**config.mk**
```make
export PLATFORM = ihp-sg13g2
export DESIGN_NAME = parallel_crc
export DESIGN_NICKNAME = d
export VERILOG_FILES = /design/src/rtl/crc_pkg.sv /design/src/rtl/crc_comb_core.sv /design/src/rtl/parallel_crc.sv
export SDC_FILE = /design/constraint.sdc
export NUM_CORES = 1
export LEC_CHECK = 0
export ABC_CLOCK_PERIOD_IN_PS = 1100
export BUFFER_PORTS_ARGS = -buffer_cell sg13g2_buf_2
export CAP_MARGIN = 10
export CORE_AREA = 22 22 104 107
export DETAILED_ROUTE_END_ITERATION = 8
export DIE_AREA = 0 0 126 129
export GPL_TIMING_DRIVEN = 0
export PLACE_DENSITY = 0.73
export SLEW_MARGIN = 20
export SYNTH_ARGS = -nofsm -noshare
export SYNTH_HDL_FRONTEND = slang
export SYNTH_SLANG_ARGS = --single-unit
export TNS_END_PERCENT = 50
```
**constraint.sdc**
```tcl
create_clock -name clk -period 1.1 [get_ports clk]
set_input_delay 0.055 -clock clk [delete_from_list [all_inputs] [get_ports clk]]
set_output_delay 0.055 -clock clk [all_outputs]
set_load 0.005 [all_outputs]
```
**src/rtl/crc_pkg.sv**
```systemverilog
// Shared types and CRC helper functions for the parallel CRC block.
// The functions work on maximum-width containers so that one definition
// serves every elaboration of the block; callers pass the real widths.
package crc_pkg;

  localparam int MAX_POLY_WIDTH = 64;
  localparam int MAX_DATA_WIDTH = 512;

  typedef logic [MAX_POLY_WIDTH-1:0] crc_word_t;
  typedef logic [MAX_DATA_WIDTH-1:0] data_word_t;

  // Bit-reverse every complete byte inside the low 'width' bits.
  function automatic data_word_t reflect_bytes(input data_word_t data, input int width);
    data_word_t r;
    r = data;
    for (int b = 0; b < MAX_DATA_WIDTH / 8; b++) begin
      if ((b * 8 + 8) <= width) begin
        for (int j = 0; j < 8; j++) begin
          r[b*8+j] = data[b*8+7-j];
        end
      end
    end
    return r;
  endfunction

  // Bit-reverse the low 'width' bits; bits above 'width' come back as zero.
  function automatic crc_word_t reflect_bits(input crc_word_t value, input int width);
    crc_word_t r;
    r = '0;
    for (int i = 0; i < MAX_POLY_WIDTH; i++) begin
      if (i < width) begin
        r[i] = value[width-1-i];
      end
    end
    return r;
  endfunction

  // Unrolled MSB-first CRC over the low 'data_width' bits of data,
  // starting from init; every step is truncated to poly_width bits.
  function automatic crc_word_t crc_word(input data_word_t data, input int data_width,
                                         input crc_word_t poly, input crc_word_t init,
                                         input int poly_width);
    crc_word_t mask;
    crc_word_t c;
    logic      fb;
    if (poly_width >= MAX_POLY_WIDTH) begin
      mask = '1;
    end else begin
      mask = (crc_word_t'(1) << poly_width) - crc_word_t'(1);
    end
    c = init & mask;
    for (int i = MAX_DATA_WIDTH - 1; i >= 0; i--) begin
      if (i < data_width) begin
        fb = c[poly_width-1] ^ data[i];
        c  = (c << 1) & mask;
        if (fb) begin
          c = c ^ (poly & mask);
        end
      end
    end
    return c;
  endfunction

endpackage

```
**src/rtl/crc_comb_core.sv**
```systemverilog
// Purely combinational CRC of one word: input byte reflection, the
// unrolled XOR network, output reflection and the final XOR.
module crc_comb_core
  import crc_pkg::*;
#(
  parameter int unsigned            POLY_WIDTH = 32,
  parameter logic [POLY_WIDTH-1:0]  POLY       = 32'h04C11DB7,
  parameter logic [POLY_WIDTH-1:0]  INIT       = 32'hFFFFFFFF,
  parameter bit                     REFLECT    = 1'b1,
  parameter logic [POLY_WIDTH-1:0]  XOR_OUT    = 32'hFFFFFFFF,
  parameter int unsigned            DATA_WIDTH = 8
) (
  input  logic [DATA_WIDTH-1:0] data,
  output logic [POLY_WIDTH-1:0] crc
);

  localparam int        PW       = int'(POLY_WIDTH);
  localparam int        DW       = int'(DATA_WIDTH);
  localparam crc_word_t POLY_EXT = crc_word_t'(POLY);
  localparam crc_word_t INIT_EXT = crc_word_t'(INIT);
  localparam crc_word_t XOR_EXT  = crc_word_t'(XOR_OUT);

  // Whole word in one expression so no wide intermediate is left half-used.
  assign crc = POLY_WIDTH'(XOR_EXT ^
                 (REFLECT
                    ? reflect_bits(crc_word(reflect_bytes(data_word_t'(data), DW),
                                            DW, POLY_EXT, INIT_EXT, PW), PW)
                    : crc_word(data_word_t'(data), DW, POLY_EXT, INIT_EXT, PW)));

endmodule

```
**src/rtl/parallel_crc.sv**
```systemverilog
// Single-cycle parallel CRC: combinational core plus registered result
// and a one-cycle valid pulse. Each word is checksummed independently.
module parallel_crc
  import crc_pkg::*;
#(
  parameter int unsigned            POLY_WIDTH = 32,
  parameter logic [POLY_WIDTH-1:0]  POLY       = 32'h04C11DB7,
  parameter logic [POLY_WIDTH-1:0]  INIT       = 32'hFFFFFFFF,
  parameter bit                     REFLECT    = 1'b1,
  parameter logic [POLY_WIDTH-1:0]  XOR_OUT    = 32'hFFFFFFFF,
  parameter int unsigned            DATA_WIDTH = 8
) (
  input  logic                  clk,
  input  logic                  rst,
  input  logic [DATA_WIDTH-1:0] data_i,
  input  logic                  data_valid_i,
  output logic [POLY_WIDTH-1:0] crc_o,
  output logic                  crc_valid_o
);

  logic [POLY_WIDTH-1:0] crc_next;

  // Reject parameter sets the datapath cannot honour.
  if (POLY_WIDTH < 3 || POLY_WIDTH > MAX_POLY_WIDTH) begin : g_bad_poly_width
    $error("parallel_crc: POLY_WIDTH must be within 3..64");
  end
  if (DATA_WIDTH < 1 || DATA_WIDTH > MAX_DATA_WIDTH) begin : g_bad_data_width
    $error("parallel_crc: DATA_WIDTH must be within 1..512");
  end
  if (REFLECT && (DATA_WIDTH % 8 != 0)) begin : g_bad_reflect_width
    $error("parallel_crc: DATA_WIDTH must be a multiple of 8 when REFLECT=1");
  end

  crc_comb_core #(
    .POLY_WIDTH (POLY_WIDTH),
    .POLY       (POLY),
    .INIT       (INIT),
    .REFLECT    (REFLECT),
    .XOR_OUT    (XOR_OUT),
    .DATA_WIDTH (DATA_WIDTH)
  ) u_core (
    .data (data_i),
    .crc  (crc_next)
  );

  // Capture the result only for valid words so idle data never reaches crc_o.
  always_ff @(posedge clk) begin
    if (rst) begin
      crc_o       <= '0;
      crc_valid_o <= 1'b0;
    end else begin
      crc_valid_o <= data_valid_i;
      if (data_valid_i) begin
        crc_o <= crc_next;
      end
    end
  end

endmodule

```
# Yosys cells after proc, flatten, opt, wreduce, memory -nomap -nowiden
# Cells that the tools add are included.
[op_classes]
n_mux = 8
bitwise_logic = 15
[ops]
columns = ["operator", "n"]
rows = [
  ["2-to-1 mux 27 bit", 8],
  ["NOT 14 bit", 7],
  ["NOT 32 bit", 1],
  ["bitwise XOR 1 bit (first input constant)", 5],
  ["bitwise XOR 1 bit", 2],
]
[word_totals]
register_bits = 33
input_bits = 11
elab_cells = 25
out_inout_bits = 33

# Longest topological paths before layout
# Gate-level depths: netlist (run 1).
[depth]
depth_word = 16
mapped_depth = 5
ltp_nobuf = 4

# Modules after synthesis
# Synthesis (run 1) repeated with hierarchy kept, for this count alone.
[hier_totals]
cells_unflattened = 188
area_unflattened_um2 = 3429.2
[by_module_without_submodules]
columns = ["mod", "seq_area_each_um2", "cells_per_inst", "instances", "area_per_inst_um2"]
rows = [
  ["parallel_crc", 1616.6, 142, 1, 2812.3],
  ["crc_comb_core", 0.0, 46, 1, 616.9],
]

# Worst setup path before layout (run 1)
# Ideal clock, no wire load.
[synth_timing]
kind = "input to register"
start = "input port data_i[5]"
end = "register crc_o[17]"
setup_ns = 0.126
required_ns = 0.974
arrival_time_ns = 0.686
cell_stages = 5
slack_ns = 0.288
n_path_buf = 1
cell_sequence = "buf_2 xnor2_1 xnor2_1 mux2_1 a21oi_1"
[synth_via]
elab_chain_len = 5
[synth_rtl]
columns = ["item", "line", "text"]
rows = [
  ["start, declared", "parallel_crc.sv:15", "input logic [DATA_WIDTH-1:0] data_i,"],
  ["bitwise XOR 1 bit", "crc_pkg.sv:54", "fb = c[poly_width-1] ^ data[i];"],
  ["2-to-1 mux 27 bit (3 in series)", "crc_pkg.sv:56", "if (fb) begin"],
  ["NOT 32 bit (no line)", "--", ""],
  ["end signal, assigned", "parallel_crc.sv:54", "crc_o <= crc_next;"],
  ["end, declared", "parallel_crc.sv:17", "output logic [POLY_WIDTH-1:0] crc_o,"],
]
# Every way passes these cells.
# A chain may end at the register's enable or synchronous reset.

# Worst setup path in the final report (run 1)
[layout_timing]
start = "input port data_i[1]"
end = "register crc_o[26]"
[layout_via]
elab_chain_len = 5
[layout_rtl]
columns = ["item", "line"]
rows = [
  ["bitwise XOR 1 bit", "crc_pkg.sv:54"],
  ["2-to-1 mux 27 bit", "crc_pkg.sv:56"],
  ["bitwise XOR 1 bit", "crc_pkg.sv:54"],
  ["2-to-1 mux 27 bit", "crc_pkg.sv:56"],
  ["NOT 32 bit (no line)", "--"],
]
# Every way passes these cells.

==> impl_metrics.csv, run 1 <==
group,metric,value,unit
sta,setup_tns,0,ps
clock_tree,root_buffer,"buf_4",
route,drt_iter0_markers,47,
clock_tree,h-tree-depth,3,
route,routed_via_density,4.778,
sta,clock_skew,0,ps
synth,syn_avg_cell_area,17.62,sq um
global_routing,antenna_found_initial,0,
cells_and_area,area.growth.synth_to_final,26.88,%
pwr,switching_share,18.83,%
die,coreArea,6786,sq um
placement,place_hpwl,4595,um
clock_tree,cts_buffer_depth,2,
cells_and_area,antennaDiodeCount,0,
critical_path,critPathArrivalTime,910,ps
critical_path,crit_path_max_fanout,5,
cells_and_area,final_common_cell,"buf_2",
critical_path,start_kind,"input pin",
pwr,ir_drop,0.004745,V
global_routing,grt_pass1_wl,8740,um
die,start_util,43.37,%
placement,dp_cells,247,
clock_tree,clk_latency,220,ps
sta,setup_violations,0,
die,die_x,126,um
pwr,switchingPower,0.0005012,W
sta,setup_ws,273.6,ps
synth,synth-seq-cells,31,
sta,hold_ws,42.03,ps
pwr,pwr-share-seq,63.2,%
clock_tree,cts_tree,"built",
sta,grt_setup_unrepaired,"no",
cells_and_area,fin_area,3734,sq um
pwr,p_leak,207.6,nW
flow_run,drv_cap,0,
die,rows,22,
sta,final-hold-violation-count,0,
route,routed_wirelength,5636,um
sta,min_period,826.4,ps
critical_path,critical_path_required,1190,ps
clock_tree,path_clk_slew,40,ps
pwr,clockPowerShare,21.2,%
cells_and_area,drive_gt1_share,20.23,%
critical_path,worstSetupPathType,"in -> reg",
critical_path,startpoint,"data_i[1]",
min_path,hold_class,"in -> reg",
synth,yosysWarnings,1,
route,routed-via-count,1228,
sta,max_freq,1.210,GHz
placement,gp_congestion,0.5117,
cells_and_area,fin_nets,269,
critical_path,ff2ff_path_depth,3,
synth,ys_seq_area_share,51.60,%
outcome,outcome,"completed",
synth,syn_area,2943,sq um
global_routing,grt_pass1_vias,1364,
clock_tree,postCtsSetupBuffers,0,
clock_tree,clock_sinks,31,
pwr,p_int,0.002160,W
placement,port_buffers,41,
route,drcViolationCount,0,
clock_tree,hold_buffers,0,
synth,synth_cell_types,17,
global_routing,grt_overflow,0,
clock_tree,cts_buffers,9,
placement,pre_cts_ws,33.28,ps
critical_path,timing.rr.end,"crc_o[6]",
die,die_area,16250,sq um
critical_path,crit_end,"crc_o[26]",
die,well_tap_count,0,
sta,worst_pin_slew,367.6,ps
cells_and_area,layout_common_cells,"buf_2 (42), dfrbpq_1 (31), tiehi (31)",
cells_and_area,final_cells,257,
critical_path,regToRegSetupSlack,570,ps
global_routing,grt_max_degree,9,
sta,drv_fanout,0,
pwr,power_density,712.8,nW/um^2
die,die_h,129,um
global_routing,track_usage,5.199,%
sta,slew_violations,0,
sta,fin_crit_sh,75.13,%
critical_path,r2r-start,"crc_o[6]",
route,drt_first_pass_iters,4,
sta,relSlewSlack,85.34,%
placement,place_area,3598,sq um
critical_path,worstSetupEndpointType,"flop",
synth,netlist_instances,167,
pwr,power_frac_comb,15.7,%
clock_tree,cts_resized,0,
die,io_pins,44,
route,wire_per_inst,21.93,um
route,drt.antenna.violating_nets,0,
critical path, cell delays in order:
cell and delay [ps]:
buf_2 100, xnor2_1 240, xnor2_1 290, xnor2_1 130, o21ai_1 100
cell families after synthesis:
family / count (synthesis) / share of synthesized area [%]
simple gates: 48 / 13.87
xor+xnor: 37 / 18.25
compound gates: 34 / 10.48
flops: 31 / 51.60
buf+inv: 15 / 4.932
mux: 1 / 0.6165
other cells: 1 / 0.2466
through the flow:
step / total power [W] / util (%)
after floorplan: 0.001953 / -
after detailed placement: 0.002123 / 53.02
after CTS: 0.002697 / 55.03
final: 0.002662 / 55.03
after global placement: 0.002108 / 52.06
after global routing: 0.002796 / 55.03
sequential cells by signal (all words and copies together) (netlist names):
register,count
crc_o,30
crc_valid_o,1
how the worst min path moves through the flow:
stage | startpoint | endpoint | slack [ps] | depth (start not counted)
after global routing | data_valid_i | crc_o[12] | 40 | 3
after global placement | data_valid_i | crc_o[12] | 260 | 3
after floorplan | data_valid_i | crc_o[12] | 180 | 2
final | data_valid_i | crc_o[12] | 40 | 3
after CTS | data_valid_i | crc_o[12] | 30 | 3
after detailed placement | data_valid_i | crc_o[12] | 270 | 3
power by group through the flow:
stage	Sequential, W	Combinational (W)	Clock (W)
global placement	0.00169	0.000413	0
floorplan	0.00170	0.000257	0
global route	0.00169	0.000470	0.000638
detailed placement	0.00170	0.000425	0
CTS	0.00168	0.000428	0.000587
finish	0.00168	0.000417	0.000564
layer usage:
layer / share of wire, % / vias up / routed length [um] / GRT usage, %
Metal1: - / 716 / - / -
Metal2: 53 / 497 / 2972 / 13.49
Metal3: 45 / 15 / 2514 / 8.066
Metal4: 2.6 / 0 / 149 / 0
Metal5: 0 / - / 0 / 0
final cells by class:
class	count	area, sq um
fill	392	3052
inverter	2	10.89
tie	31	225.0
buffer	13	134.3
clock inverter	1	5.443
timing repair buffer	50	437.3
clock buffer	9	130.6
sequential	31	1519
multi-input combinational	120	1272
synth_stat cells, drive strengths merged:
library cell / number / share of area (%)
a21oi: 21 / 6.5
and2: 2 / 0.62
buf: 13 / 4.6
dfrbpq: 31 / 52
inv: 2 / 0.37
mux2: 1 / 0.62
nand2: 6 / 1.5
nand2b: 3 / 0.92
nand3b: 5 / 2.2
nor2: 19 / 4.7
nor2b: 13 / 4.0
o21ai: 13 / 4.0
tiehi: 1 / 0.25
xnor2: 26 / 13
xor2: 11 / 5.4
No activity file was read; power rests on OpenSTA's default activity.
==> inputs of run 2 (changes only) <==
ABC_CLOCK_PERIOD_IN_PS = 800   (was 1100)
clock period = 0.8 ns   (was 1.1 ns; I/O delays follow)
==> run 2 against run 1 <==
Compared with the run above:
- design area grew 0.92%
- worst hold slack lost 16 ps
- critical path depth grew 1
- wire length is 0.85% higher
- sequential share of layout area fell by 0.37 points
- worst setup slack worse by 230 ps
- final cell count increased by 1.6%
- clock skew stayed put
- first-iteration DRC count grew 2.1%
- critical path type unchanged
- critical endpoint unchanged
- highest routed layer unchanged
==> impl_metrics.csv, run 2 (synthesized netlist as in run 1, its figures left out) <==
group,metric,value,unit
outcome,outcome,"completed",
cells_and_area,area.growth.synth_to_final,28.05,%
pwr,switchingPower,0.0006985,W
pwr,p_int,0.002983,W
cells_and_area,largest_reg_flops,30,
cells_and_area,final_common_cell,"buf_2",
cells_and_area,num-fill-cells,390,
critical_path,startpoint,"data_i[1]",
critical_path,worstPathBufferInverterCount,2,
flow_run,drv_cap,0,
sta,max_freq,1.314,GHz
critical_path,worstSetupEndpointType,"flop",
sta,drv_fanout,0,
cells_and_area,drive_gt1_share,21.07,%
sta,slew_violations,0,
sta,worst_pin_slew,368.6,ps
critical_path,timing.rr.end,"crc_o[6]",
clock_tree,clk_latency,220,ps
pwr,pwr-share-seq,62.8,%
sta,relSlewSlack,85.30,%
global_routing,grt_util_metal3,8.088,%
critical_path,ff2ff_path_depth,3,
clock_tree,h-tree-depth,3,
placement,port_buffers,41,
cells_and_area,layout_common_cells,"buf_2 (45), dfrbpq_1 (31), tiehi (31)",
sta,setup_violations,0,
die,rows,22,
die,die_h,129,um
clock_tree,cts_buffer_depth,2,
route,drt_first_pass_iters,4,
clock_tree,hold_buffers,0,
route,wire_per_inst,21.78,um
global_routing,grt_pass1_vias,1383,
pwr,switching_share,18.97,%
route,routed-via-count,1253,
placement,pre_cts_ws,-251.7,ps
global_routing,grt_pass1_wl,8820,um
global_routing,grt.metal2_usage,13.64,%
pwr,clockPowerShare,21.2,%
die,coreArea,6786,sq um
route,drcViolationCount,0,
critical_path,regToRegSetupSlack,280,ps
cells_and_area,fin_nets,273,
pwr,power_density,976.9,nW/um^2
sta,min_period,761.0,ps
placement,gp_congestion,0.5117,
critical_path,critical_path_required,890,ps
sta,fin_crit_sh,95.13,%
global_routing,grt_busiest_layer,"Metal2",
sta,clock_skew,0,ps
cells_and_area,antennaDiodeCount,0,
die,die_area,16250,sq um
critical_path,crit_end,"crc_o[26]",
critical_path,cp.depth,6,
clock_tree,root_buffer,"buf_4",
global_routing,metal4_usage,0,%
critical_path,start_kind,"input pin",
die,well_tap_count,0,
global_routing,grt_max_degree,9,
critical_path,critPathArrivalTime,850,ps
cells_and_area,register_area,1519,sq um
min_path,hold_class,"in -> reg",
sta,grt_setup_unrepaired,"no",
cells_and_area,fin_area,3769,sq um
die,die_x,126,um
route,drt_iter0_markers,48,
route,routed_via_density,4.801,
clock_tree,cts_tree,"built",
placement,place_hpwl,4595,um
critical_path,r2r-start,"crc_o[6]",
critical_path,critical-path-top-delay-family,"XOR/XNOR gates",
clock_tree,cts_buffers,9,
route,wl_metal4,122,um
critical_path,crit_path_max_fanout,5,
global_routing,grt_overflow,0,
clock_tree,clock_sinks,31,
pwr,ir_drop,0.006517,V
sta,final-hold-violation-count,0,
route,wl_metal3,2530,um
sta,setup_ws,38.96,ps
route,metal2_length,3032,um
critical_path,crit_top_cell,"xnor2_1",
die,start_util,43.37,%
cells_and_area,top_regs,"crc_o: 30 flops, crc_valid_o: 1 flops",
critical_path,worstSetupPathType,"in -> reg",
cells_and_area,multi_input_area,1272,sq um
die,io_pins,44,
global_routing,antenna_found_initial,0,
pwr,power_frac_comb,16.0,%
clock_tree,path_clk_slew,40,ps
critical_path,cp_slowest_cell,"xnor2_1",
global_routing,track_usage,5.237,%
route,drt.antenna.violating_nets,0,
sta,hold_ws,25.92,ps
critical_path,slowest_delay,240,ps
cells_and_area,regMostFlops,"crc_o",
route,routed_wirelength,5684,um
placement,place_area,3598,sq um
pwr,p_leak,206.2,nW
critical_path,path_cells,"buf_2 -> xnor2_1 -> xnor2_1 -> buf_2 -> xnor2_1 -> o21ai_1",
## run 2: cell count changes in the layout (fill, tap and decap cells not counted)
cell and delta:
buf_2 +3, buf_1 +1
## run 2: worst min path at each step
| stage | start | end | cells after the start |
|---|---|---|---|
| after global routing | data_valid_i | crc_o[12] | 3 |
| final | data_valid_i | crc_o[12] | 3 |
| after floorplan | data_valid_i | crc_o[12] | 2 |
| after detailed placement | data_valid_i | crc_o[12] | 3 |
| after CTS | data_valid_i | crc_o[12] | 3 |
| after global placement | data_valid_i | crc_o[12] | 3 |
## run 2: area by class of cell
| type | count | area share, % |
|---|---|---|
| clock inverter | 1 | 0.1444 |
| tie | 31 | 5.970 |
| timing repair buffer | 54 | 12.52 |
| buffer | 13 | 3.563 |
| multi-input combinational | 120 | 33.75 |
| inverter | 2 | 0.2889 |
| clock buffer | 9 | 3.467 |
| sequential | 31 | 40.30 |
## run 2: what timing repair did
item | CTS | global route
setup endpoints to repair | 4 | 4
pin swaps | 1 | 1
endpoints found under the hold margin | 0 | 0
gates resized for setup | 0 | 1
setup buffers | 3 | 1
## run 2: per-stage QoR
stage	util [%]	power [W]	setup TNS (ps)	cells
floorplan	-	0.002685	0	197
global placement	52.06	0.002899	-2830	238
detailed placement	53.02	0.002919	-4859	247
CTS	55.37	0.003717	0	260
global route	55.53	0.003862	0	261
finish	55.53	0.003682	0	261
## run 2: layer usage
layer,part of all wire (%),vias up
Metal4,2.1,0
Metal2,53,514
Metal5,0,-
Metal1,-,722
Metal3,45,17
## run 2: power by group through the flow
stage	sequential (W)	combinational, W	clock [W]
finish	0.00231	0.000590	0.000780
global placement	0.00233	0.000568	0
CTS	0.00231	0.000597	0.000807
global route	0.00232	0.000663	0.000877
floorplan	0.00233	0.000353	0
detailed placement	0.00234	0.000584	0
## run 2: worst min-delay path: stages
cell      delay, ps
buf_2            60
nand2b_1         50
a21oi_1          60
==> inputs of run 3 (changes only) <==
CELL_PAD_IN_SITES_DETAIL_PLACEMENT = 1   (was not set)
CELL_PAD_IN_SITES_GLOBAL_PLACEMENT = 2   (was not set)
CORE_AREA = 22 22 115 118   (was 22 22 104 107)
DIE_AREA = 0 0 137 140   (was 0 0 126 129)
PLACE_DENSITY = 0.83   (was 0.73)
==> run 3 against run 2 <==
Compared with the run above:
- power rose by 0.57%
- sequential share of layout area down 0.33 points
- worst setup slack got worse by 1.4 ps
- combinational power is 3% higher
- design area grew 0.82%
- first-iteration DRC count decreased by 13%
- clock skew stayed put
- critical path depth decreased by 1
- sequential power about the same
- global-route usage shrank 0.47 points
- maximum frequency is 0.19% lower
- critical path type unchanged
- critical endpoint is now crc_o[19]
==> impl_metrics.csv, run 3 (synthesized netlist as in run 1, its figures left out) <==
group,metric,value,unit
critical_path,cp_slowest_cell,"xor2_1",
global_routing,grt_pass1_wl,9619,um
die,rows,25,
sta,clock_skew,0,ps
critical_path,r2r-start,"crc_o[15]",
sta,slew_violations,0,
sta,min_period,762.5,ps
sta,grt_setup_unrepaired,"yes",
placement,pre_cts_ws,-308.4,ps
critical_path,worstSetupPathType,"in -> reg",
cells_and_area,antennaDiodeCount,0,
sta,relSlewSlack,90.71,%
min_path,hold_start,"data_valid_i",
cells_and_area,largest_reg_flops,30,
global_routing,grt_util_metal3,7.072,%
clock_tree,cts_buffer_depth,2,
cells_and_area,final_util,43.40,%
global_routing,grt_max_degree,9,
cells_and_area,area.growth.synth_to_final,29.10,%
cells_and_area,fin_nets,274,
cells_and_area,drive_gt1_share,21.76,%
critical_path,worstSetupEndpointType,"flop",
global_routing,metal4_usage,0,%
route,wire_per_inst,24.65,um
route,routed_via_density,5.004,
die,coreArea,8754,sq um
pwr,power_density,974.5,nW/um^2
critical_path,timing.rr.end,"crc_o[15]",
outcome,outcome,"completed",
die,die_area,19180,sq um
clock_tree,clock_sinks,31,
route,drt.antenna.violating_nets,0,
min_path,hold_class,"in -> reg",
global_routing,track_usage,4.763,%
clock_tree,cts_tree,"built",
clock_tree,path_clk_slew,40,ps
sta,setup_violations,0,
cells_and_area,top_regs,"crc_o: 30 flops, crc_valid_o: 1 flops",
cells_and_area,final_common_cell,"buf_2",
sta,setup_ws,37.54,ps
cells_and_area,regMostFlops,"crc_o",
critical_path,ff2ff_path_depth,3,
critical_path,start_kind,"input pin",
die,io_pins,44,
cells_and_area,layout_common_cells,"buf_2 (45), dfrbpq_1 (31), tiehi (31)",
critical_path,critPathArrivalTime,870,ps
route,routed_wirelength,6457,um
die,well_tap_count,0,
critical_path,slowest_delay,260,ps
sta,max_freq,1.312,GHz
clock_tree,clk_latency,220,ps
placement,port_buffers,41,
critical_path,crit_path_max_fanout,5,
min_path,min_path_cells,3,
placement,place_area,3598,sq um
global_routing,grt_pass1_vias,1439,
die,start_util,33.62,%
min_path,hold_end,"crc_o[12]",
critical_path,path_cells,"buf_2 -> xor2_1 -> xor2_1 -> xnor2_1 -> a21oi_1",
global_routing,grt_busiest_layer,"Metal2",
die,die_x,137,um
sta,drv_fanout,0,
sta,final-hold-violation-count,0,
sta,fin_crit_sh,95.31,%
clock_tree,cts_buffers,9,
cells_and_area,fin_area,3799,sq um
critical_path,crit_top_cell,"xor2_1",
placement,gp_congestion,0.5025,
pwr,ir_drop,0.004370,V
cells_and_area,final_cells,262,
clock_tree,h-tree-depth,3,
global_routing,grt_overflow,0,
route,drt_iter0_markers,42,
global_routing,grt.metal2_usage,12.77,%
clock_tree,root_buffer,"buf_4",
pwr,p_leak,304.1,nW
critical_path,critical_path_required,900,ps
route,routed-via-count,1311,
route,drt_first_pass_iters,4,
sta,worst_pin_slew,233.0,ps
flow_run,drv_cap,0,
die,die_h,140,um
placement,place_hpwl,5175,um
critical_path,regToRegSetupSlack,270,ps
placement,dp_cells,247,
pwr,power,0.003703,W
route,drcViolationCount,0,
global_routing,antenna_found_initial,0,
[run 3: worst max-delay path by stage]
stage / end / cells after the start / startpoint
2_1_floorplan: crc_o[17] / 5 / data_i[5]
5_1_grt: crc_o[25] / 5 / data_i[3]
3_3_place_gp: crc_o[26] / 5 / data_i[1]
4_1_cts: crc_o[25] / 5 / data_i[2]
3_5_place_dp: crc_o[26] / 5 / data_i[1]
6_report: crc_o[19] / 5 / data_i[3]
[run 3: final cells by class]
class                   instances  area (sq um)
plain buffers                  13         134.3
clock buffers                   9         130.6
clock inverters                 1         5.443
fillers                       628          4955
inverters                       2         10.89
multi-input cells             120          1272
flip-flops and latches         31          1519
tie cells                      31         225.0
repair buffers                 55         502.6
[run 3: critical path: cells and delay by family]
kind	cells	cell delay [ps]
AOI/OAI and AO/OA	1	80
xor gates and xnor gates	3	640
buffers and inverters	1	100
[run 3: power by group]
group          switching, W  internal [W]
Sequential        0.0000432       0.00227
Clock              0.000368      0.000414
Combinational      0.000302      0.000305
Total              0.000713       0.00299
[run 3: stage by stage]
step                TNS [ps]  hold slack, ps
floorplan                  0           162.4
global placement       -3951           246.1
detailed placement     -6062           259.7
CTS                  -0.7067           18.70
global route          -32.01           20.88
finish                     0           33.90
[run 3: routing by layer]
layer	vias up	routed length, um
Metal1	723	-
Metal2	571	3560
Metal3	17	2795
Metal4	0	100
Metal5	-	0
[run 3: timing repair]
item | CTS | global route
endpoints found under the setup margin | 7 | 14
resized for setup | 0 | 4
hold endpoints to repair | 0 | 0
pin swaps | 1 | 4
hold buffers | 0 | 0
setup buffers | 3 | 2
cloned | 0 | 0
